`config.mk`:
```
export PLATFORM = ihp-sg13g2
export DESIGN_NAME = ser_frame_gen
export DESIGN_NICKNAME = d
export VERILOG_FILES = /design/src/rtl/ser_frame_gen.sv
export SDC_FILE = /design/constraint.sdc
export NUM_CORES = 1
export LEC_CHECK = 0
export BUFFER_PORTS_ARGS = -buffer_cell sg13g2_buf_2
export CAP_MARGIN = 20
export CORE_MARGIN = 35
export CORE_UTILIZATION = 62
export DETAILED_ROUTE_END_ITERATION = 10
export PLACE_DENSITY = 0.87
export SYNTH_ARGS = -nofsm -noshare
export SYNTH_HDL_FRONTEND = slang
export SYNTH_SLANG_ARGS = --single-unit
export TNS_END_PERCENT = 5
```
`constraint.sdc`:
```
create_clock -name clk -period 2.3 [get_ports clk]
set_input_delay 0.115 -clock clk [delete_from_list [all_inputs] [get_ports clk]]
set_output_delay 0.115 -clock clk [all_outputs]
set_load 0.1 [all_outputs]
```
`src/rtl/ser_frame_gen.sv`:
```
// Serial frame generator: sending end of the single-wire serial protocol.
// Latches a port/length/payload request and shifts one frame bit per clkEn
// strobe onto serOut. Frame: start '0', port[1:0] MSB first, len MSB first,
// then len payload bits starting at data[0]. Line idles high.
//
// Ports:
//   clk        system clock, all state on rising edge
//   rst        synchronous reset, active-low
//   clkEn      one-cycle bit-advance strobe
//   start      frame request, sampled while idle
//   port       destination port, latched on accepted start
//   len        payload bit count, latched on accepted start
//   data       payload, latched on accepted start, sent LSB first
//   serOut     serial line (registered)
//   busy       high from accepted start until return to idle
//   done       one-clk pulse when a frame completes
//   bits_left  payload bits not yet driven
module ser_frame_gen #(
  parameter int unsigned DATA_W = 16,
  parameter int unsigned LEN_W  = 4
) (
  input  logic              clk,
  input  logic              rst,
  input  logic              clkEn,
  input  logic              start,
  input  logic [1:0]        port,
  input  logic [LEN_W-1:0]  len,
  input  logic [DATA_W-1:0] data,
  output logic              serOut,
  output logic              busy,
  output logic              done,
  output logic [LEN_W-1:0]  bits_left
);

  // Field bit index; must hold at least the port index (1) and LEN_W-1.
  localparam int unsigned IdxW = (LEN_W <= 2) ? 1 : $clog2(LEN_W);

  localparam logic [2:0] StIdle  = 3'd0;
  localparam logic [2:0] StArmed = 3'd1;
  localparam logic [2:0] StStart = 3'd2;
  localparam logic [2:0] StPort  = 3'd3;
  localparam logic [2:0] StLen   = 3'd4;
  localparam logic [2:0] StData  = 3'd5;
  localparam logic [2:0] StStop  = 3'd6;

  logic [2:0]        state_q, state_d;
  logic [IdxW-1:0]   idx_q, idx_d;
  logic [1:0]        port_q, port_d;
  logic [LEN_W-1:0]  len_q, len_d;
  logic [DATA_W-1:0] shift_q, shift_d;
  logic [LEN_W-1:0]  bits_left_q, bits_left_d;
  logic              ser_q, ser_d;
  logic              busy_q, busy_d;
  logic              done_q, done_d;

  always_comb begin
    state_d     = state_q;
    idx_d       = idx_q;
    port_d      = port_q;
    len_d       = len_q;
    shift_d     = shift_q;
    bits_left_d = bits_left_q;
    ser_d       = ser_q;
    busy_d      = busy_q;
    done_d      = 1'b0;

    case (state_q)
      StIdle: begin
        ser_d = 1'b1;
        // The clkEn of the accepting cycle is deliberately ignored.
        if (start) begin
          port_d      = port;
          len_d       = len;
          shift_d     = data;
          bits_left_d = len;
          busy_d      = 1'b1;
          state_d     = StArmed;
        end
      end
      StArmed: begin
        if (clkEn) begin
          ser_d   = 1'b0;
          state_d = StStart;
        end
      end
      StStart: begin
        if (clkEn) begin
          ser_d   = port_q[1];
          idx_d   = IdxW'(1);
          state_d = StPort;
        end
      end
      StPort: begin
        if (clkEn) begin
          if (idx_q != '0) begin
            ser_d = port_q[0];
            idx_d = '0;
          end else begin
            ser_d   = len_q[LEN_W-1];
            idx_d   = IdxW'(LEN_W - 1);
            state_d = StLen;
          end
        end
      end
      StLen: begin
        if (clkEn) begin
          if (idx_q != '0) begin
            ser_d = len_q[idx_q - IdxW'(1)];
            idx_d = idx_q - IdxW'(1);
          end else if (len_q != '0) begin
            // Zeros shift in from the top, so bits beyond DATA_W go out as 0.
            ser_d       = shift_q[0];
            shift_d     = shift_q >> 1;
            bits_left_d = len_q - LEN_W'(1);
            state_d     = StData;
          end else begin
            ser_d   = 1'b1;
            state_d = StStop;
          end
        end
      end
      StData: begin
        if (clkEn) begin
          if (bits_left_q == '0) begin
            ser_d   = 1'b1;
            state_d = StStop;
          end else begin
            ser_d       = shift_q[0];
            shift_d     = shift_q >> 1;
            bits_left_d = bits_left_q - LEN_W'(1);
          end
        end
      end
      StStop: begin
        ser_d   = 1'b1;
        done_d  = 1'b1;
        busy_d  = 1'b0;
        state_d = StIdle;
      end
      default: begin
        ser_d   = 1'b1;
        busy_d  = 1'b0;
        state_d = StIdle;
      end
    endcase
  end

  always_ff @(posedge clk) begin
    if (!rst) begin
      state_q     <= StIdle;
      idx_q       <= '0;
      port_q      <= '0;
      len_q       <= '0;
      shift_q     <= '0;
      bits_left_q <= '0;
      ser_q       <= 1'b1;
      busy_q      <= 1'b0;
      done_q      <= 1'b0;
    end else begin
      state_q     <= state_d;
      idx_q       <= idx_d;
      port_q      <= port_d;
      len_q       <= len_d;
      shift_q     <= shift_d;
      bits_left_q <= bits_left_d;
      ser_q       <= ser_d;
      busy_q      <= busy_d;
      done_q      <= done_d;
    end
  end

  assign serOut    = ser_q;
  assign busy      = busy_q;
  assign done      = done_q;
  assign bits_left = bits_left_q;

endmodule

```
==> qor.csv, run 1 <==
stage,metric,value,unit
run_status,status,"finished, final reports clean",
sta,drv_fanout,0,
route,antenna_left,0,
clock_tree,clkSinkCount,34,
clock_tree,clockBufferDepth,2,
worst_hold_path,min_from,port[0],
setup_path,crit_fanout,8,
floorplan,core_area,5950,um2
setup_path,r2r_end,shift_q[1]$_SDFFE_PN0P_,
sta,period_needed,1.84,ns
clock_tree,ctsResizeCount,0,
power,powerDensity,483,nW/um2
sta,tns,0,ns
grt,grt_usage,0.0481,
grt,antenna_found_initial,0,
layout,fin_cells,330,
sta,hold_ws,0.0827,ns
placed_design,hpwl,6250,um
route,post_drt_wl_per_cell,23.7,um
floorplan,fp.dieArea,22300,um2
grt,grt_pass1_wl,12200,um
sta,finalSetupViolations,0,
placed_design,dp.cells,315,
setup_path,reg2reg_from,state_q[0]$_SDFFE_PN0P_,
setup_path,crit_path_end_kind,flop,
setup_path,path_class,reg -> reg,
logic_synthesis,ys_seq_elements,34,
floorplan,taps,0,
route,route.detailed.drc,0,
worst_hold_path,min_path_cells,3,
setup_path,required,2.39,ns
power,ir_drop,4710,uV
sta,slew_headroom,0.782,
sta,post-route-period-util,0.798,
layout,syn_to_final_growth,17.2,%
clock_tree,cts_setup_buffers,0,
clock_tree,htree_num_levels,3,
logic_synthesis,syn_avg_cell_area,15.8,um2
sta,hold_viol,0,
placed_design,pre_cts_ws,0.510,ns
sta,rsz0062_at_grt,false,
clock_tree,numCtsBuffers,9,
route,wl,7810,um
clock_tree,cts_tree,built,
floorplan,dieHeight,149,um
job,cap_violations,0,
setup_path,r2r_slack,0.46,ns
sta,max_freq,0.545,GHz
layout,nNetsFinal,352,
floorplan,num_rows,20,
sta,timing.final.ws_setup,0.464,ns
grt,gr-total-overflow,0,
floorplan,die_w,149,um
power,leakagePower,110,nW
placed_design,portBuffers,32,
sta,drv_slew,0,
setup_path,r2r_cells,8,
logic_synthesis,netlist_area,3890,um2
clock_tree,cts_root_buffer,buf_4,
route,first_iter_violations,137,
worst_hold_path,min_to,port_q[0]$_SDFFE_PN0P_,
route,dr_total_vias,1946,
setup_path,cp-start-kind,flop,
floorplan,io_pins,33,
logic_synthesis,seq_area_frac_synth,0.428,
clock_tree,clock_latency,0.22,ns
clock_tree,cts_hold_buf,0,
grt,grt_pass1_vias,1933,
sta,worst_pin_slew,0.548,ns
worst_hold_path,min_path_type,in -> reg,
placed_design,gp_congestion,0.493,
logic_synthesis,synth_ff_type,dfrbpq_1,
route,via_per_inst,5.90,
layout,drive_gt1_frac,0.200,
grt,grt_max_degree,9,
logic_synthesis,synth_cells,246,
floorplan,start_util,0.654,
clock_tree,clkTransAtPathRegs,0.04,ns
logic_synthesis,yosys_warnings,1,
layout,num-fill-cells,289,
layout,n_antenna_cell,0,
setup_path,arrival,1.93,ns
logic_synthesis,ys_types,32,
layout,layout_common_cells,"dfrbpq_1, tiehi, buf_2, a21oi_1",
route,first_pass_iters,4,
sta,fin_worst_skew,0.00475,ns
-- report_power, final --
part / internal, W / switching, W
Combinational: 0.000332 / 0.000479
Clock: 0.000151 / 0.000146
Sequential: 0.00100 / 0.0000914
Total: 0.00148 / 0.000717
-- worst max-delay path: stages, from the launching register on --
cell	delay [ns]
dfrbpq_1	0.27
buf_2	0.16
and2_2	0.14
nand3b_1	0.10
a221oi_1	0.47
buf_2	0.24
buf_1	0.17
nand2_1	0.08
a21oi_1	0.08
-- state kept, by name (all words and copies together) (netlist names) --
signal	cells
bits_left	4
done	1
idx_q	2
len_q	4
port_q	2
busy	1
state_q	3
shift_q	16
serOut	1
-- synth_stat cells (all sizes together), types with 3 or more instances --
cell / number / share of area
a21oi: 35 / 0.094
a221oi: 3 / 0.011
a22oi: 5 / 0.014
and2: 4 / 0.0098
buf: 17 / 0.047
dfrbpq: 34 / 0.43
inv: 5 / 0.0075
mux2: 20 / 0.093
nand2: 27 / 0.059
nand2b: 20 / 0.047
nand3: 13 / 0.030
nand3b: 4 / 0.013
nor2: 12 / 0.023
nor2b: 7 / 0.017
nor3: 8 / 0.019
nor4: 5 / 0.017
o21ai: 13 / 0.030
or2: 5 / 0.012
xor2: 3 / 0.011
-- final cells by class --
class,count,area [um2],share of cell area
tie,34,247,0.0541
clock buffer,9,131,0.0287
multi-input combinational,189,2010,0.441
clock inverter,6,32.7,0.00716
inverter,5,29.0,0.00637
sequential,34,1670,0.365
timing repair buffer,53,446,0.0979
-- worst max-delay path by stage --
stage,start,to,slack (ns),cells after the start
final,state_q[0]$_SDFFE_PN0P_,shift_q[1]$_SDFFE_PN0P_,0.46,8
after detailed placement,state_q[0]$_SDFFE_PN0P_,shift_q[1]$_SDFFE_PN0P_,0.51,8
after CTS,state_q[0]$_SDFFE_PN0P_,shift_q[1]$_SDFFE_PN0P_,0.48,8
after global placement,state_q[0]$_SDFFE_PN0P_,shift_q[3]$_SDFFE_PN0P_,0.63,8
after global routing,state_q[0]$_SDFFE_PN0P_,shift_q[3]$_SDFFE_PN0P_,0.33,8
after floorplan,bits_left[0]$_SDFFE_PN0P_,bits_left[1]$_SDFFE_PN0P_,0.85,7
-- kinds of logic after synthesis --
kind of cell              after synthesis  share of synthesized area
xor gates and xnor gates                3                     0.0112
AOI/OAI and AO/OA                      58                      0.156
muxes                                  20                     0.0932
buffers and inverters                  22                     0.0541
other                                   1                    0.00186
DFF                                    34                      0.428
and+or+nand+nor                       108                      0.255
-- layer usage --
layer	global-route usage	routed length [um]	up-vias
Metal4	0.000404	220	0
Metal3	0.0735	3390	58
Metal5	0	0	-
Metal1	-	-	1016
Metal2	0.124	4190	872
-- per-stage QoR --
step                      utilization  area [um2]  power [W]
after floorplan                     -        4130    0.00176
after global placement          0.739        4400    0.00187
after detailed placement        0.739        4400    0.00190
after CTS                       0.766        4560    0.00220
after global routing            0.766        4560    0.00231
final                           0.766        4560    0.00220
Note: power is estimated with default switching activity, not from simulation.
==> inputs of run 2 (changes only) <==
--- a/config.mk
+++ b/config.mk
@@ -5,12 +5,14 @@
 export SDC_FILE = /design/constraint.sdc
 export NUM_CORES = 1
 export LEC_CHECK = 0
+export ABC_AREA = 1
 export BUFFER_PORTS_ARGS = -buffer_cell sg13g2_buf_2
 export CAP_MARGIN = 20
+export CORE_ASPECT_RATIO = 0.6
 export CORE_MARGIN = 35
-export CORE_UTILIZATION = 62
+export CORE_UTILIZATION = 52
 export DETAILED_ROUTE_END_ITERATION = 10
-export PLACE_DENSITY = 0.87
+export PLACE_DENSITY = 0.78
 export SYNTH_ARGS = -nofsm -noshare
 export SYNTH_HDL_FRONTEND = slang
 export SYNTH_SLANG_ARGS = --single-unit
==> constraint.sdc (replaced) <==
create_clock -name clk -period 1.6 [get_ports clk]
set_input_delay 0.08 -clock clk [delete_from_list [all_inputs] [get_ports clk]]
set_output_delay 0.08 -clock clk [all_outputs]
set_load 0.1 [all_outputs]
==> run 2 against run 1 <==
Worst setup slack lost 0.29 ns. Largest power group unchanged. Sequential share of layout area rose by 2.7 points. Critical path depth is 2 higher. Routed wire length fell by 7.2%. Worst hold slack lost 0.022 ns. Utilization down 11 points. Highest routed layer unchanged. Area after synthesis shrank 6.5%.
==> qor.csv, run 2 <==
stage,metric,value,unit,change
run_status,status,"finished, final reports clean",,
setup_path,reg2reg_from,state_q[1]$_SDFFE_PN0P_,,
sta,finalSetupViolations,0,,unchanged
sta,slew_headroom,0.857,,+0.0755
setup_path,crit_path_end_kind,flop,,
worst_hold_path,min_path_type,in -> reg,,
sta,post-route-period-util,0.890,,+0.0918
sta,hold_viol,0,,unchanged
logic_synthesis,synth_cells,250,,+1.6%
logic_synthesis,yosys.cell_count.top_type,a21oi_1,,
logic_synthesis,seq_area_frac_synth,0.458,,+0.0296
floorplan,core_area,6500,um2,+9.3%
power,power,0.00335,W,+52%
sta,max_freq,0.702,GHz,+29%
setup_path,arrival,1.51,ns,-0.42 ns
layout,max_flop_register,shift_q,,
clock_tree,cts_tree,built,,
clock_tree,clkSinkCount,34,,unchanged
grt,grt_pass1_vias,1911,,-1.1%
grt,antenna_found_initial,0,,unchanged
route,dr_total_vias,1792,,-7.9%
grt,grt_usage,0.0425,,-0.00563
layout,nNetsFinal,358,,+1.7%
clock_tree,clockBufferDepth,2,,unchanged
grt,grt_pass1_wl,11400,um,-6.5%
layout,n_antenna_cell,0,,unchanged
route,antenna_left,0,,unchanged
logic_synthesis,ys_seq_elements,34,,unchanged
worst_hold_path,min_path_cells,3,,unchanged
worst_hold_path,min_from,port[1],,
power,leakagePower,155,nW,+41%
logic_synthesis,synth_top_area_frac,0.458,,+0.0296
logic_synthesis,syn_avg_cell_area,14.6,um2,-8.0%
logic_synthesis,yosys_warnings,1,,unchanged
setup_path,required,1.69,ns,-0.70 ns
setup_path,r2r_slack,0.18,ns,-0.29 ns
logic_synthesis,yosysTopAreaCell,dfrbpq_1,,
grt,gr-total-overflow,0,,unchanged
setup_path,crit_fanout,7,,-1
clock_tree,clkTransAtPathRegs,0.04,ns,about the same
job,cap_violations,0,,unchanged
logic_synthesis,synth_ff_type,dfrbpq_1,,
setup_path,r2r_cells,10,,+2
clock_tree,numCtsBuffers,9,,unchanged
sta,tns,0,ns,unchanged
placed_design,dp.cells,319,,+1.3%
placed_design,gp_congestion,0.495,,+0.41%
floorplan,num_rows,16,,-20%
clock_tree,clock_latency,0.22,ns,about the same
logic_synthesis,netlist_area,3640,um2,-6.5%
clock_tree,htree_num_levels,3,,unchanged
route,first_pass_iters,4,,unchanged
logic_synthesis,netlist_top_cells_count,"a21oi_1, o21ai_1, dfrbpq_1, inv_1, nor2_1",,
route,post_drt_wl_per_cell,21.6,um,-8.8%
sta,period_needed,1.42,ns,-0.412 ns
route,wl_metal4,158,um,-28%
floorplan,fp.dieArea,24000,um2,+7.8%
route,wl,7250,um,-7.2%
setup_path,path_class,reg -> reg,,
layout,layout_common_cells,"a21oi_1, o21ai_1, dfrbpq_1, tiehi, buf_2",,
sta,drv_fanout,0,,unchanged
worst_hold_path,min_to,port_q[1]$_SDFFE_PN0P_,,
sta,drv_slew,0,,unchanged
layout,layout_commonest_cell,a21oi_1,,
floorplan,start_util,0.560,,-0.0943
route,via_per_inst,5.33,,-9.6%
power,powerDensity,789,nW/um2,+63%
route,wl_metal2,3480,um,-17%
route,first_iter_violations,59,,-57%
floorplan,taps,0,,unchanged
setup_path,cp-start-kind,flop,,
clock_tree,cts_root_buffer,buf_4,,
route,route.detailed.drc,0,,unchanged
layout,largest_reg_flops,16,,unchanged
layout,syn_to_final_growth,16.7,%,
power,ir_drop,5930,uV,+26%
placed_design,hpwl,5980,um,-4.3%
layout,fin_cells,336,,+1.8%
clock_tree,cts_hold_buf,0,,unchanged
floorplan,die_w,178,um,+19%
logic_synthesis,synth.area.top_cells,"dfrbpq_1, a21oi_1, o21ai_1",,
setup_path,r2r_end,shift_q[12]$_SDFFE_PN0P_,,
sta,fin_worst_skew,0.00624,ns,+0.00148 ns
sta,worst_pin_slew,0.358,ns,-0.189 ns
route,metal3_length,3600,um,+6.2%
sta,rsz0062_at_grt,false,,
floorplan,dieHeight,135,um,-9.7%
logic_synthesis,ys_types,27,,-16%
grt,grt_max_degree,9,,unchanged
layout,drive_gt1_frac,0.158,,-0.0423
floorplan,io_pins,33,,unchanged
layout,num-fill-cells,373,,+29%
sta,hold_ws,0.0610,ns,-0.0217 ns
placed_design,portBuffers,32,,unchanged
run 2: cell types whose count changed in the layout (fill, tap and decap cells not counted), moves of 9 or more:
cell	delta
a21oi_1	+29
o21ai_1	+25
mux2_1	-20
nand2b_1	-19
inv_1	+18
nor2_1	+11
nor2b_1	+11
a21oi_2	-9
run 2: through the flow:
stage | utilization | setup slack [ns] | cell area [um2]
floorplan | - | 0.322 | 3880
global placement | 0.625 | 0.209 | 4060
detailed placement | 0.625 | 0.152 | 4060
CTS | 0.650 | 0.132 | 4230
global route | 0.653 | 0.0319 | 4250
finish | 0.653 | 0.176 | 4250
run 2: cell families after synthesis:
logic type	share of synthesized area
compound gates	0.238
xor+xnor	0.00798
buf+inv	0.107
other cells	0.00199
flops	0.458
simple gates	0.188
run 2: cell type report:
class	count	area [um2]	share of cell area
multi-input combinational	177	1580	0.372
clock inverter	6	32.7	0.00769
inverter	24	149	0.0350
timing repair buffer	52	445	0.105
clock buffer	9	131	0.0308
sequential	34	1670	0.392
tie	34	247	0.0581
run 2: metal layers:
layer / vias to the layer above / track usage / share of wire
Metal2: 763 / 0.0943 / 0.48
Metal5: - / 0 / 0
Metal1: 997 / - / -
Metal3: 32 / 0.0774 / 0.50
Metal4: 0 / 0 / 0.022
run 2: worst max path at each step:
stage	startpoint	endpoint	slack [ns]	cells after the start
global route	state_q[1]$_SDFFE_PN0P_	shift_q[12]$_SDFFE_PN0P_	0.03	11
floorplan	bits_left[0]$_SDFFE_PN0P_	bits_left[2]$_SDFFE_PN0P_	0.32	10
finish	state_q[1]$_SDFFE_PN0P_	shift_q[12]$_SDFFE_PN0P_	0.18	10
CTS	state_q[0]$_SDFFE_PN0P_	bits_left[3]$_SDFFE_PN0P_	0.13	10
detailed placement	state_q[0]$_SDFFE_PN0P_	bits_left[3]$_SDFFE_PN0P_	0.15	10
global placement	state_q[0]$_SDFFE_PN0P_	bits_left[3]$_SDFFE_PN0P_	0.21	10
run 2: critical path, stage by stage, from the launching register on:
cell and delay, ns:
dfrbpq_1 0.26, inv_4 0.07, nand2_2 0.07, nor2_1 0.05, nand2_1 0.08, o21ai_1 0.10
nand3b_1 0.26, inv_8 0.06, buf_1 0.15, o21ai_1 0.08, a21oi_1 0.09
run 2: power by group:
part | switching, W | internal, W
Sequential | 0.000134 | 0.00153
Clock | 0.000211 | 0.000217
Combinational | 0.000834 | 0.000427
run 2: repair_timing:
action	in CTS	in global routing
gates resized for setup	0	0
setup buffers	0	2
setup endpoints to repair	0	1
==> inputs of run 3 (changes only) <==
--- a/config.mk
+++ b/config.mk
@@ -13,6 +13,7 @@
 export CORE_UTILIZATION = 52
 export DETAILED_ROUTE_END_ITERATION = 10
 export PLACE_DENSITY = 0.78
+export RECOVER_POWER = 50
 export SYNTH_ARGS = -nofsm -noshare
 export SYNTH_HDL_FRONTEND = slang
 export SYNTH_SLANG_ARGS = --single-unit
==> run 3 against run 2 <==
Clock skew about the same. Sequential cell count unchanged. Utilization down 0.39 points. Fmax down 2.6%. Register-to-register slack worse by 0.04 ns. Routed wire length about the same. Total power down 0.66%. Largest cell class unchanged. Sequential share of layout area up 0.24 points.
==> qor.csv, run 3 (synthesized netlist as in run 2, its figures left out) <==
stage,metric,value,unit,change
floorplan,num_rows,16,,unchanged
clock_tree,cts_setup_buffers,0,,unchanged
clock_tree,ctsResizeCount,0,,unchanged
grt,grt_usage,0.0425,,unchanged
setup_path,arrival,1.56,ns,+0.05 ns
worst_hold_path,min_path_cells,3,,unchanged
clock_tree,clkSinkCount,34,,unchanged
sta,drv_slew,0,,unchanged
layout,drive_gt1_frac,0.128,,-0.0298
route,first_iter_violations,69,,+17%
floorplan,taps,0,,unchanged
route,post_drt_wl_per_cell,21.6,um,about the same
grt,grt_pass1_wl,11400,um,unchanged
layout,nNetsFinal,358,,unchanged
worst_hold_path,min_to,port_q[1]$_SDFFE_PN0P_,,
sta,hold_ws,0.0616,ns,+0.000618 ns
setup_path,crit_fanout,8,,+1
layout,fin_cells,336,,unchanged
clock_tree,clkTransAtPathRegs,0.04,ns,about the same
route,dr_total_vias,1793,,+0.056%
clock_tree,clock_latency,0.22,ns,about the same
setup_path,path_cells,nor2_1 -> inv_1 -> a21oi_1 -> nor2_1 -> nor3_1 -> o21ai_1 -> a21oi_1,,
setup_path,crit_family,simple AND/OR/NAND/NOR gates,,
route,wl_metal2,3560,um,+2.1%
route,via_per_inst,5.34,,about the same
grt,grt_pass1_vias,1911,,unchanged
sta,finalSetupViolations,0,,unchanged
sta,drv_fanout,0,,unchanged
sta,slew_headroom,0.828,,-0.0293
sta,hold_viol,0,,unchanged
placed_design,portBuffers,32,,unchanged
setup_path,crit_path_end_kind,flop,,
floorplan,io_pins,33,,unchanged
sta,worst_pin_slew,0.432,ns,+0.0735 ns
clock_tree,clockBufferDepth,2,,unchanged
route,antenna_left,0,,unchanged
clock_tree,cts_hold_buf,0,,unchanged
power,powerDensity,789,nW/um2,about the same
setup_path,path_class,reg -> reg,,
setup_path,r2r_cells,7,,-3
layout,n_antenna_cell,0,,unchanged
floorplan,core_area,6500,um2,unchanged
sta,period_needed,1.46,ns,+0.0376 ns
sta,fin_worst_skew,0.00601,ns,-0.000231 ns
worst_hold_path,min_from,port[1],,
power,ir_drop,5850,uV,-1.3%
setup_path,reg2reg_from,state_q[0]$_SDFFE_PN0P_,,
power,swShare,0.353,,+0.00105
run_status,status,"finished, final reports clean",,
route,wl,7240,um,about the same
sta,post-route-period-util,0.913,,+0.0235
power,p_int,0.00216,W,-0.82%
layout,num-fill-cells,380,,+1.9%
floorplan,dieHeight,135,um,unchanged
layout,seq_area,1670,um2,unchanged
clock_tree,htree_num_levels,3,,unchanged
clock_tree,cts_tree,built,,
job,cap_violations,0,,unchanged
layout,syn_to_final_growth,16.0,%,
placed_design,hpwl,5980,um,unchanged
clock_tree,cts_root_buffer,buf_4,,
sta,tns,0,ns,unchanged
power,power,0.00333,W,-0.66%
sta,rsz0062_at_grt,false,,
route,route.detailed.drc,0,,unchanged
setup_path,r2r_end,state_q[1]$_SDFFE_PN0P_,,
sta,max_freq,0.684,GHz,-2.6%
power,switchingPower,0.00117,W,-0.36%
grt,antenna_found_initial,0,,unchanged
setup_path,cp_slowest_cell,nor3_1,,
worst_hold_path,min_path_type,in -> reg,,
layout,largest_reg_flops,16,,unchanged
grt,grt_max_degree,9,,unchanged
floorplan,die_w,178,um,unchanged
route,first_pass_iters,4,,unchanged
route,metal3_length,3610,um,+0.11%
setup_path,critPathBufInv,1,,-2
placed_design,dp.cells,319,,unchanged
setup_path,r2r_slack,0.14,ns,-0.04 ns
floorplan,start_util,0.560,,unchanged
setup_path,cp-start-kind,flop,,
placed_design,gp_congestion,0.495,,unchanged
setup_path,required,1.70,ns,about the same
clock_tree,numCtsBuffers,9,,unchanged
power,comb_power_share,0.373,,-0.003
layout,multi_input_area,1570,um2,-0.69%
power,p_clk_frac,0.128,,about the same
grt,gr-total-overflow,0,,unchanged
layout,layout_common_cells,"a21oi_1, o21ai_1, dfrbpq_1, tiehi, inv_1",,
setup_path,cpPeakStageDelay,0.34,ns,+0.08 ns
route,wl_metal4,72,um,-54%
power,p_seq_frac,0.499,,+0.003
setup_path,crit_path_start,state_q[0]$_SDFFE_PN0P_,,
floorplan,fp.dieArea,24000,um2,unchanged
layout,max_flop_register,shift_q,,
power,leakagePower,154,nW,-0.27%
layout,layout_commonest_cell,a21oi_1,,
run 3: cell types whose count changed in the layout (fill, tap and decap cells not counted):
cell	before	now
buf_1	18	26
buf_2	33	25
nor2_1	22	23
nor2_2	3	2
nor3_1	1	2
nor3_2	2	1
run 3: worst max path at each step:
stage,to,slack [ns],depth (start not counted)
after global placement,bits_left[3]$_SDFFE_PN0P_,0.21,10
final,state_q[1]$_SDFFE_PN0P_,0.14,7
after detailed placement,bits_left[3]$_SDFFE_PN0P_,0.15,10
after floorplan,bits_left[2]$_SDFFE_PN0P_,0.32,10
after CTS,bits_left[3]$_SDFFE_PN0P_,0.13,10
after global routing,state_q[1]$_SDFFE_PN0P_,0.03,7
run 3: final cells by class:
type / instances / share of cell area
clock buffers: 9 / 0.0309
clock inverters: 6 / 0.00774
inverters: 24 / 0.0352
multi-input cells: 177 / 0.371
flip-flops and latches: 34 / 0.394
tie cells: 34 / 0.0584
repair buffers: 52 / 0.102
run 3: routing by layer:
metal   up-vias  part of all wire  track usage
Metal1      996                 -            -
Metal3       20              0.50       0.0774
Metal5        -           0.00069            0
Metal2      775              0.49       0.0943
Metal4        2            0.0099            0
run 3: power by group through the flow:
stage          Combinational (W)  Clock [W]  Sequential (W)
4_1_cts                  0.00125   0.000443         0.00166
3_5_place_dp             0.00125          0         0.00168
5_1_grt                  0.00138   0.000476         0.00168
6_report                 0.00124   0.000427         0.00166
3_3_place_gp             0.00123          0         0.00167
2_1_floorplan            0.00101          0         0.00181
run 3: per-stage QoR:
stage | setup WS, ns | util | cell area (um2)
2_1_floorplan | 0.322 | - | 3880
3_3_place_gp | 0.209 | 0.625 | 4060
3_5_place_dp | 0.152 | 0.625 | 4060
4_1_cts | 0.132 | 0.650 | 4230
5_1_grt | 0.0261 | 0.649 | 4220
6_report | 0.139 | 0.649 | 4220
run 3: worst reg2reg max path: stages, from the launching register on:
cell and delay, ns:
dfrbpq_1 0.25, nor2_1 0.22, inv_1 0.10, a21oi_1 0.14, nor2_1 0.07, nor3_1 0.34
o21ai_1 0.13, a21oi_1 0.08
